## config.mk

```make
export PLATFORM = ihp-sg13g2
export DESIGN_NAME = portarb
export DESIGN_NICKNAME = d
export VERILOG_FILES = /design/src/rtl/portarb.sv
export SDC_FILE = /design/constraint.sdc
export NUM_CORES = 1
export LEC_CHECK = 0
export BUFFER_PORTS_ARGS = -buffer_cell sg13g2_buf_2
export CAP_MARGIN = 30
export CORE_MARGIN = 30
export CORE_UTILIZATION = 50
export DETAILED_ROUTE_END_ITERATION = 16
export PLACE_DENSITY = 0.89
export RECOVER_POWER = 50
export SLEW_MARGIN = 40
export SYNTH_ARGS = -nofsm -noshare
export SYNTH_HDL_FRONTEND = slang
export SYNTH_SLANG_ARGS = --single-unit
```

## constraint.sdc

```tcl
create_clock -name clk -period 5.3 [get_ports clk]
set_input_delay 0.53 -clock clk [delete_from_list [all_inputs] [get_ports clk]]
set_output_delay 0.53 -clock clk [all_outputs]
set_load 0.05 [all_outputs]
```

## src/rtl/portarb.sv

```systemverilog
// N-way request arbiter (fixed priority or round-robin) with per-requester lock; grant is same-cycle combinational.
// addr/data/gidx/vld register the granted transfer one cycle later; no backpressure, a grant always completes.
module portarb #(
    parameter int N  = 3,
    parameter int a  = 9,
    parameter int w  = 128,
    parameter int RR = 0
) (
    input  logic                   clk,
    input  logic                   rst,
    input  logic [N-1:0]           csel,
    input  logic [N-1:0]           lock,
    input  logic [N*a-1:0]         addrIn,
    input  logic [N*w-1:0]         dataIn,
    output logic [N-1:0]           grnt,
    output logic [a-1:0]           addr,
    output logic [w-1:0]           data,
    output logic                   vld,
    output logic [$clog2(N)-1:0]   gidx
);
    localparam int IW = $clog2(N);

    logic          locked;
    logic [IW-1:0] owner;
    logic [IW-1:0] ptr;
    logic          hit;
    logic [IW-1:0] gsel;

    always_comb begin
        grnt = '0;
        hit  = 1'b0;
        gsel = '0;
        if (!rst) begin
            if (locked && csel[owner]) begin
                hit  = 1'b1;
                gsel = owner;
            end else if (RR == 0) begin
                for (int i = N - 1; i >= 0; i--) begin
                    if (csel[i]) begin
                        hit  = 1'b1;
                        gsel = IW'(i);
                    end
                end
            end else begin
                // descending scan so the requester nearest ptr wins
                for (int k = N - 1; k >= 0; k--) begin
                    if (csel[(int'(ptr) + k) % N]) begin
                        hit  = 1'b1;
                        gsel = IW'((int'(ptr) + k) % N);
                    end
                end
            end
            if (hit) begin
                grnt[gsel] = 1'b1;
            end
        end
    end

    always_ff @(posedge clk or posedge rst) begin
        if (rst) begin
            vld    <= 1'b0;
            addr   <= '0;
            data   <= '0;
            gidx   <= '0;
            ptr    <= '0;
            locked <= 1'b0;
            owner  <= '0;
        end else begin
            vld    <= hit;
            locked <= hit && lock[gsel];
            if (hit) begin
                addr <= addrIn[int'(gsel)*a +: a];
                data <= dataIn[int'(gsel)*w +: w];
                gidx <= gsel;
            end
            if (hit && lock[gsel]) begin
                owner <= gsel;
            end
            // pointer moves only once the transfer is no longer held by a lock
            if (RR != 0 && hit && !lock[gsel]) begin
                ptr <= (int'(gsel) == N - 1) ? '0 : gsel + 1'b1;
            end
        end
    end
endmodule

```

Word-level counts from Yosys, hierarchy flattened. Index checks and enable logic that the tools add are counted.

Input bits: 419. Logic and storage cells: 36. Flip-flop bits (word level): 143. Output and inout bits: 143.

Shifts and indexed selects: 2. $lt $le $gt $ge: 4. Multipliers: 1. Reductions and logical operators: 3. Multiplexer cells: 20.

Operators by type and width (number): indexed part select 384 x 10 -> 128 bit (1); indexed part select 27 x 7 -> 9 bit (1); 2-to-1 mux 2 bit (6); < comparator 2 x 3 -> 1 bit (second input constant) (3); 2-to-1 mux 1 bit (9); multiplier 2 x 4 -> 6 bit (second input constant) (1); 2-to-1 mux 3 bit (2); binary-select mux 1 bit (select 2 bit) (2); logical AND 1 bit (3); demux 1 bit (select 2 bit) (1); greater-or-equal comparator 2 x 1 -> 1 bit (second input constant) (1).

Logic depth before layout (Yosys ltp). Gate-level depths: netlist of run 1.

Depth after elaboration: 11. Gate-level depth with buffers: 9. Gate-level depth less buffers: 6.

Worst setup path after synthesis of run 1. OpenSTA, ideal clock, no wires.

Path type: input -> output. Start point: input rst. End point: output grnt[0]. Arrival: 3.605 ns. Setup slack: 1.165 ns. Data required time: 4.770 ns. Stages: 5. Buffers on the path: 2. Path through: inv_1 o21ai_1 buf_2 buf_1 nor3_1.

Cells in the longest elaborated chain, start to end: 1.

RTL lines: start, declared (line 10) `input logic rst,`; 2-to-1 mux 3 bit (line 33) `if (!rst) begin`; end, declared (line 15) `output logic [N-1:0] grnt,`.

No other way between the ends.

Worst setup path after layout of run 1.
Start point: register owner[0]. End point: register data[92].

Cells in the longest elaborated chain, start to end: 7. Elaborated cells on any way between the ends: 10. Those cells by class: 1 x shift; 8 x mux; 1 x reduce/logical.

RTL lines: start, declared (line 24) `logic [IW-1:0] owner;`; start signal, assigned (line 77) `owner <= gsel;`; binary-select mux 1 bit (select 2 bit) (line 34) `if (locked && csel[owner]) begin`; 2-to-1 mux 1 bit (not written as such) (line 34); logical AND 1 bit (line 34); 2-to-1 mux 2 bit (line 34); 2-to-1 mux 2 bit (2 in a row) (line 33); indexed part select 384 x 10 -> 128 bit (line 73) `data <= dataIn[int'(gsel)*w +: w];`; end signal, assigned (line 73); end, declared (line 17) `output logic [w-1:0] data,`.

Several ways; a longest one is shown, not always the timed one. The select of a mux whose other input is x is not followed. A chain may end at the register's enable or synchronous reset.

==> results of run 1 <==
-- registers in the layout (all words and copies together), names as in the netlist --
name	flops
owner	2
gidx	2
addr	9
data	128
vld	1
locked	1
-- where the power goes --
group / total, mW / internal (mW) / switching [mW]
clock network: 1.29 / 0.902 / 0.385
logic: 0.722 / 0.226 / 0.496
registers: 1.68 / 1.63 / 0.0507
total: 3.69 / 2.76 / 0.932
-- placed cells by master, fill, tap and decap left out --
master,n
nor2_1,1
buf_16,16
nand2_1,3
nor3_1,1
a21oi_1,2
inv_1,296
nand2b_1,1
o21ai_1,143
nor2b_1,1
a221oi_1,139
buf_8,33
dfrbpq_1,143
a21o_1,140
nor2_2,1
nand3b_1,3
buf_2,420
or2_1,1
buf_1,276
a21oi_2,1
-- Yosys cell counts --
cell      number
buf_2         23
a21o_1       140
inv_1        280
a221oi_1     139
buf_1         13
a21oi_2        1
a21oi_1        2
nor2_1         1
buf_16        11
nand2b_1       1
dfrbpq_1     143
nor2_2         1
nand3b_1       3
o21ai_1      143
inv_4          1
buf_8         19
nor3_1         1
nand2_1        3
buf_4         13
nor2b_1        1
or2_1          1
-- area by class of cell --
class                      count  area, um2
clock buffer                  49       1500
clock inverter                15       81.6
fill                        1407       9040
inverter                     281       1530
multi-input combinational    437       5240
sequential                   143       7010
timing repair buffer         696       5810
-- worst reg2reg max path: cells and delay by family (launching register included) --
kind,cells,stage delay (ns)
compound gates,3,0.61
buf+inv,5,0.96
flops,1,0.22
simple gates,2,0.16
-- routing by layer --
layer | track usage | part of all wire
Metal4 | 0.0100 | 0.060
Metal5 | 0 | 0.00020
Metal2 | 0.297 | 0.47
Metal3 | 0.216 | 0.47
-- path summary, 6_finish.rpt --
kind	slack, ns	endpoint	depth (start not counted)	startpoint
setup / recovery	3.23	data[92]	10	owner[0]
hold / removal	0.30	data[38]	1	data[38]
setup reg to reg	3.23	data[92]	10	owner[0]
hold reg to reg	0.30	data[38]	1	data[38]
max in group asynchronous	3.43	data[84]	8	rst
min in group asynchronous	0.70	data[116]	3	rst
-- cells by family (layout without fill, tap and decap cells) --
kind of cell | Yosys count | after routing | share of synthesized area
buffers and inverters | 360 | 1041 | 0.195
DFF | 143 | 143 | 0.460
AOI/OAI and AO/OA | 425 | 425 | 0.337
and+or+nand+nor | 12 | 12 | 0.00751
-- metrics by stage --
stage                     cells  setup slack (ns)  hold WS (ns)
after floorplan             940              1.17         0.294
after global placement     1557              3.05         0.297
after detailed placement   1557              2.92         0.301
after CTS                  1621              3.26         0.308
after global routing       1621              3.04         0.314
final                      1621              3.23         0.303
==> results.toml, run 1 <==
[worst_hold_path]
hold_path.class = "reg2reg"

[timing]
rsz0062_at_grt = "no"
relSlewSlack = 0.831
fin_crit_sh = 0.390
worst_pin_slew_ns = 0.424
fin_setup_tns_ns = 0
max_clock_freq_mhz = 484
setup_violations = 0
drv_slew = 0
finClkSkew_ns = 0.00277
drv_fanout = 1
hold_violations = 0
min_period_ns = 2.07

[placement]
post-dp-hpwl_um = 48400
place_area_um2 = 19800
port_buffers = 561
gp_congestion = 0.665

[cts]
postCtsHoldBufs = 0
clk_latency_ns = 0.37
cts_setup_buffers = 0
clock_path_buffers = 3
path_clk_slew_ns = 0.03
cts_tree = "built"
root_buffer = "buf_8"
cts_resized = 0
cts.sinks = 143
h-tree-depth = 5
cts_buffers = 49

[run_status]
violations = "max-fanout violations"
status = "finished with violations"

[yosys]
syn_nets = 1359
synth.distinct_cells = 21
syn_area_um2 = 15200
synth_seq_cells = 143
ys_warn_count = 1
syn_avg_cell_area_um2 = 16.2
synth_top_area_frac = 0.460
syn_inst = 940
yosysTopAreaCell = "dfrbpq_1"
synthTopCellsByArea = "dfrbpq_1 (46%), a221oi_1 (13%), a21o_1 (12%), inv_1 (10%), o21ai_1 (8.5%)"
seq_area_frac_synth = 0.460

[power]
peakVddDrop_mv = 3.15
p_leak_nw = 737
p_per_area_nw_per_um2 = 174
power_mw = 3.69

[global_route]
grt_pass1_wl_um = 77300
grt_overflow = 0
grt_max_degree = 17
grt_util_all_layers = 0.129
antenna_found_initial = 0
grt_pass1_vias = 9767

[setup_path]
crit_family = "buffers and inverters"
crit_path_start_kind = "flip-flop"
max_stage_delay_ns = 0.36
critical_path_class = "reg2reg"
path_cells = "nand3b_1 > nand2b_1 > a221oi_1 > buf_1 > buf_1 > buf_1 > buf_1 > buf_1 > a221oi_1 > a21o_1"
crit_fanout = 8
cp_common_cell = "buf_1"
critPathArrivalTime_ns = 2.32
crit_slowest_cell = "a221oi_1"
required_ns = 5.55
critical_path_buf_inv_count = 5
endpoint_kind = "flip-flop"

[floorplan]
fp.coreArea_um2 = 30200
num_rows = 46
tap_cells = 0
die_area_um2 = 55000
dieWidth_um = 234
io_pins = 562
initial_core_util = 0.504
dieHeight_um = 234

[detailed_routing]
metal2_length_um = 26100
drc = 0
dr_wl_metal3_um = 26600
routed-wl-metal4_um = 3340
drt_wl_total_um = 56000
drt_first_pass_iters = 5
postRouteAntennaNets = 0
vias = 9764
wl_per_cell_um = 34.6
drtIter0Drc = 926
drt-vias-per-instance = 6.02

[flow_run]
max_cap_violations = 0

[final_layout]
antenna_cells = 0
drive_gt1_frac = 0.291
fin_util = 0.701
fin_area_um2 = 21200
fin_nets = 2027
area_delta_synth_final_pct = 39.1
(Power assumes the default switching activity.)
==> run 2, diff against run 1 <==
--- a/config.mk
+++ b/config.mk
@@ -8,9 +8,9 @@
 export BUFFER_PORTS_ARGS = -buffer_cell sg13g2_buf_2
 export CAP_MARGIN = 30
 export CORE_MARGIN = 30
-export CORE_UTILIZATION = 50
+export CORE_UTILIZATION = 42
 export DETAILED_ROUTE_END_ITERATION = 16
-export PLACE_DENSITY = 0.89
+export PLACE_DENSITY = 0.79
 export RECOVER_POWER = 50
 export SLEW_MARGIN = 40
 export SYNTH_ARGS = -nofsm -noshare
==> constraint.sdc (replaced) <==
create_clock -name clk -period 1.7 [get_ports clk]
set_input_delay 0.17 -clock clk [delete_from_list [all_inputs] [get_ports clk]]
set_output_delay 0.17 -clock clk [all_outputs]
set_load 0.05 [all_outputs]
==> results.toml, run 2 (same netlist as run 1, synthesis figures left out) <==
[timing]
hold_violations = 0
relSlewSlack = 0.885
fin_crit_sh = 0.937
worst_pin_slew_ns = 0.289
drv_slew = 0
rsz0062_at_grt = "no"
min_period_ns = 1.59
max_clock_freq_mhz = 628
finClkSkew_ns = 0.00483
setup_violations = 0
drv_fanout = 1
fin_setup_tns_ns = 0

[cts]
clk_latency_ns = 0.36
root_buffer = "buf_8"
cts_tree = "built"
cts.sinks = 143
cts_buffers = 49
clock_path_buffers = 3
h-tree-depth = 5
path_clk_slew_ns = 0.03

[power]
power_mw = 11.6
p_leak_nw = 1050
peakVddDrop_mv = 8.37
p_per_area_nw_per_um2 = 534

[worst_hold_path]
hold_path.class = "in2reg"
hold_start = "lock[1]"

[detailed_routing]
drt_wl_total_um = 56200
vias = 9673
wl_per_cell_um = 34.0
drc = 0
drtIter0Drc = 919
drt-vias-per-instance = 5.86
drt_first_pass_iters = 7
postRouteAntennaNets = 0

[floorplan]
dieHeight_um = 250
tap_cells = 0
num_rows = 50
io_pins = 562
initial_core_util = 0.424
fp.coreArea_um2 = 35900
die_area_um2 = 62700
dieWidth_um = 250

[global_route]
antenna_found_initial = 0
grt_overflow = 0
grt_pass1_wl_um = 77300
grt_pass1_vias = 9836
grt_util_all_layers = 0.112
grt_max_degree = 17

[run_status]
status = "finished with violations"
violations = "max-fanout violations"

[setup_path]
crit_fanout = 8
required_ns = 1.53
critPathArrivalTime_ns = 1.42
startpoint = "owner[0]"
rr_startpoint = "owner[0]"
endpoint_kind = "output port"
critical_path_class = "reg2out"
crit_path_start_kind = "flip-flop"

[final_layout]
fin_nets = 2057
register_area_um2 = 7010
layout.cells.most_common = "buf_2"
largest_reg_flops = 128
largest-register = "data"
antenna_cells = 0
area_delta_synth_final_pct = 42.7
multi_input_area_um2 = 5240
drive_gt1_frac = 0.328
reg_top3 = "data: 128 flops, addr: 9 flops"
n_fill_cell = 1907
layout_common_cells = "buf_2 (475), inv_1 (295), buf_1 (235)"

[placement]
gp_congestion = 0.645
post-dp-hpwl_um = 48600
port_buffers = 561

[flow_run]
max_cap_violations = 0
-- run 2: area by class of cell --
| class | count | area share |
|---|---|---|
| Clock inverter | 15 | 0.00376 |
| Sequential cell | 143 | 0.323 |
| Clock buffer | 49 | 0.0693 |
| Multi-Input combinational cell | 437 | 0.241 |
| Timing Repair Buffer | 726 | 0.292 |
| Inverter | 281 | 0.0710 |
-- run 2: report_power, final --
group	internal, mW	switching [mW]
Clock	2.81	1.22
Combinational	0.774	1.56
Sequential	5.09	0.148
Total	8.67	2.92
-- run 2: worst max-delay path, stage by stage, from the launching register on --
cell and delay (ns):
dfrbpq_1 0.23, nand3b_1 0.10, nand2b_1 0.07, a221oi_1 0.13, buf_2 0.12, buf_4 0.09
buf_8 0.08, buf_2 0.12, buf_8 0.11
-- run 2: routing by layer --
layer	routed length, um	up-vias	share of wire	global-route usage
Metal1	-	4756	-	-
Metal4	2750	8	0.049	0.00590
Metal5	59	-	0.0011	0
Metal3	27000	372	0.48	0.194
Metal2	26400	4537	0.47	0.256
-- run 2: worst paths after layout --
check / end / slack [ns] / cells after the start
max in group asynchronous: data[6] / 0.45 / 7
min in group asynchronous: locked / 0.33 / 3
setup / recovery: grnt[1] / 0.11 / 8
hold / removal: owner[0] / 0.03 / 3
setup reg to reg: data[40] / 0.13 / 9
hold reg to reg: data[28] / 0.30 / 1
-- run 2: timing repair --
| item | in CTS | in global routing |
|---|---|---|
| endpoints found under the setup margin | 1 | 9 |
| hold buffers | 1 | 0 |
| setup buffers | 2 | 2 |
| pin swaps | 1 | 1 |
| endpoints found under the hold margin | 1 | 0 |
| resized for setup | 3 | 2 |
-- run 2: metrics by stage --
step                      setup slack, ns  area (um2)  cells  utilization  hold WS [ns]
after floorplan                     0.217       15200    940            -         0.266
after global placement              0.222       20200   1581        0.564         0.297
final                               0.107       21700   1651        0.604        0.0259
after global routing              0.00819       21700   1651        0.604        0.0233
after detailed placement            0.171       20300   1582        0.564         0.301
after CTS                          0.0297       21900   1649        0.609       0.00716
==> run 3, diff against run 2 <==
--- a/config.mk
+++ b/config.mk
@@ -10,7 +10,8 @@
 export CORE_MARGIN = 30
 export CORE_UTILIZATION = 42
 export DETAILED_ROUTE_END_ITERATION = 16
-export PLACE_DENSITY = 0.79
+export MAX_ROUTING_LAYER = Metal4
+export PLACE_DENSITY = 0.75
 export RECOVER_POWER = 50
 export SLEW_MARGIN = 40
 export SYNTH_ARGS = -nofsm -noshare
==> results.toml, run 3 (same netlist as run 1, synthesis figures left out) <==
[timing]
max_clock_freq_mhz = 639
hold_violations = 0
worst_pin_slew_ns = 0.268
rsz0062_at_grt = "no"
drv_fanout = 1
setup_ws_ns = 0.135
relSlewSlack = 0.893
fin_crit_sh = 0.921
fin_hold_ws_ns = 0.0308
setup_violations = 0
drv_slew = 0
fin_setup_tns_ns = 0
finClkSkew_ns = 0.00334
min_period_ns = 1.57

[setup_path]
crit_path_start_kind = "flip-flop"
crit_family = "buffers and inverters"
rr_startpoint = "owner[0]"
crit_fanout = 8
endpoint_kind = "output port"
critical_path_buf_inv_count = 4
critPathArrivalTime_ns = 1.40
max_stage_delay_ns = 0.21
crit_slowest_cell = "dfrbpq_2"
required_ns = 1.53
startpoint = "owner[0]"
path_cells = "nand3b_1 > nand2b_1 > a221oi_1 > buf_8 > buf_2 > buf_2 > buf_8"
critical_path_class = "reg2out"

[floorplan]
dieHeight_um = 250
die_area_um2 = 62700
dieWidth_um = 250
io_pins = 562
num_rows = 50
tap_cells = 0
fp.coreArea_um2 = 35900
initial_core_util = 0.424

[power]
peakVddDrop_mv = 22.5
p_leak_nw = 1050
p_per_area_nw_per_um2 = 535

[final_layout]
final_cells = 1637
largest_reg_flops = 128
fin_nets = 2043
n_fill_cell = 1955
antenna_cells = 0
largest-register = "data"
fin_util = 0.601
drive_gt1_frac = 0.335
reg_top3 = "data: 128 flops, addr: 9 flops"
layout.cells.most_common = "buf_2"
layout_common_cells = "buf_2 (484), inv_1 (296), buf_1 (215)"
area_delta_synth_final_pct = 42.0

[detailed_routing]
vias = 9426
metal2_length_um = 26700
drt_wl_total_um = 55600
drtIter0Drc = 611
drc = 0
routed-wl-metal4_um = 2060
postRouteAntennaNets = 0
dr_wl_metal3_um = 26800
drt_first_pass_iters = 5
drt-vias-per-instance = 5.76
wl_per_cell_um = 33.9

[cts]
cts.sinks = 143
clock_path_buffers = 3
root_buffer = "buf_8"
clk_latency_ns = 0.36
h-tree-depth = 5
path_clk_slew_ns = 0.02
cts_buffers = 49
cts_tree = "built"

[placement]
place_inst = 1570
dp_slack_ns = 0.195
port_buffers = 561
gp_congestion = 0.828
post-dp-hpwl_um = 48400

[run_status]
status = "finished with violations"
violations = "max-fanout violations"

[flow_run]
max_cap_violations = 0

[global_route]
grt_util_all_layers = 0.154
grt_overflow = 0
grt_pass1_vias = 9892
antenna_found_initial = 0
grt_pass1_wl_um = 76700
grt_max_degree = 17

[worst_hold_path]
hold_start = "lock[1]"
hold_path.class = "in2reg"
run 3: cell types whose count changed in the layout (fill, tap and decap cells not counted):
cell	previous run	this run
buf_4	5	1
inv_8	1	0
buf_2	475	484
buf_8	43	44
buf_1	235	215
inv_1	295	296
dfrbpq_2	0	1
dfrbpq_1	143	142
run 3: path summary, 6_finish.rpt:
kind / end / slack, ns / depth (start not counted)
max: grnt[1] / 0.13 / 7
min: owner[0] / 0.03 / 3
max reg2reg: data[95] / 0.16 / 8
min reg2reg: data[61] / 0.30 / 1
max in group asynchronous: addr[0] / 0.58 / 6
min in group asynchronous: data[45] / 0.32 / 3
run 3: layer usage:
metal,vias up,share of wire,track usage
Metal4,0,0.037,0.00167
Metal1,4722,-,-
Metal5,-,0,-
Metal3,282,0.48,0.193
Metal2,4422,0.48,0.256
run 3: where the power goes:
group / internal (mW) / switching [mW]
clock network: 2.81 / 1.20
registers: 5.09 / 0.152
logic: 0.772 / 1.54
total: 8.67 / 2.89
run 3: final cells by class:
cell class	count	area [um2]	share of cell area
Multi-Input combinational cell	437	5240	0.243
Inverter	281	1530	0.0708
Timing Repair Buffer	712	6240	0.289
Clock inverter	15	81.6	0.00378
Sequential cell	143	7010	0.324
Clock buffer	49	1500	0.0696
run 3: worst register-to-register path: cells and delay by family, from the launching register on:
| family | cells | stage delay, ns |
|---|---|---|
| AO/OA/AOI/OAI | 3 | 0.49 |
| buffers and inverters | 3 | 0.57 |
| flip-flops | 1 | 0.21 |
| AND/OR/NAND/NOR | 2 | 0.15 |
run 3: timing repair:
| item | in CTS | in global routing |
|---|---|---|
| gates resized for setup | 1 | 3 |
| pin swaps | 1 | 1 |
| setup buffers | 2 | 0 |
| endpoints found under the setup margin | 1 | 11 |
| endpoints found under the hold margin | 1 | 0 |
| hold buffers | 1 | 0 |
run 3: through the flow:
step,power (mW),area (um2)
after floorplan,6.71,15200
after global placement,7.61,20200
after detailed placement,7.64,20200
after CTS,11.7,21800
after global routing,11.9,21600
final,11.6,21600
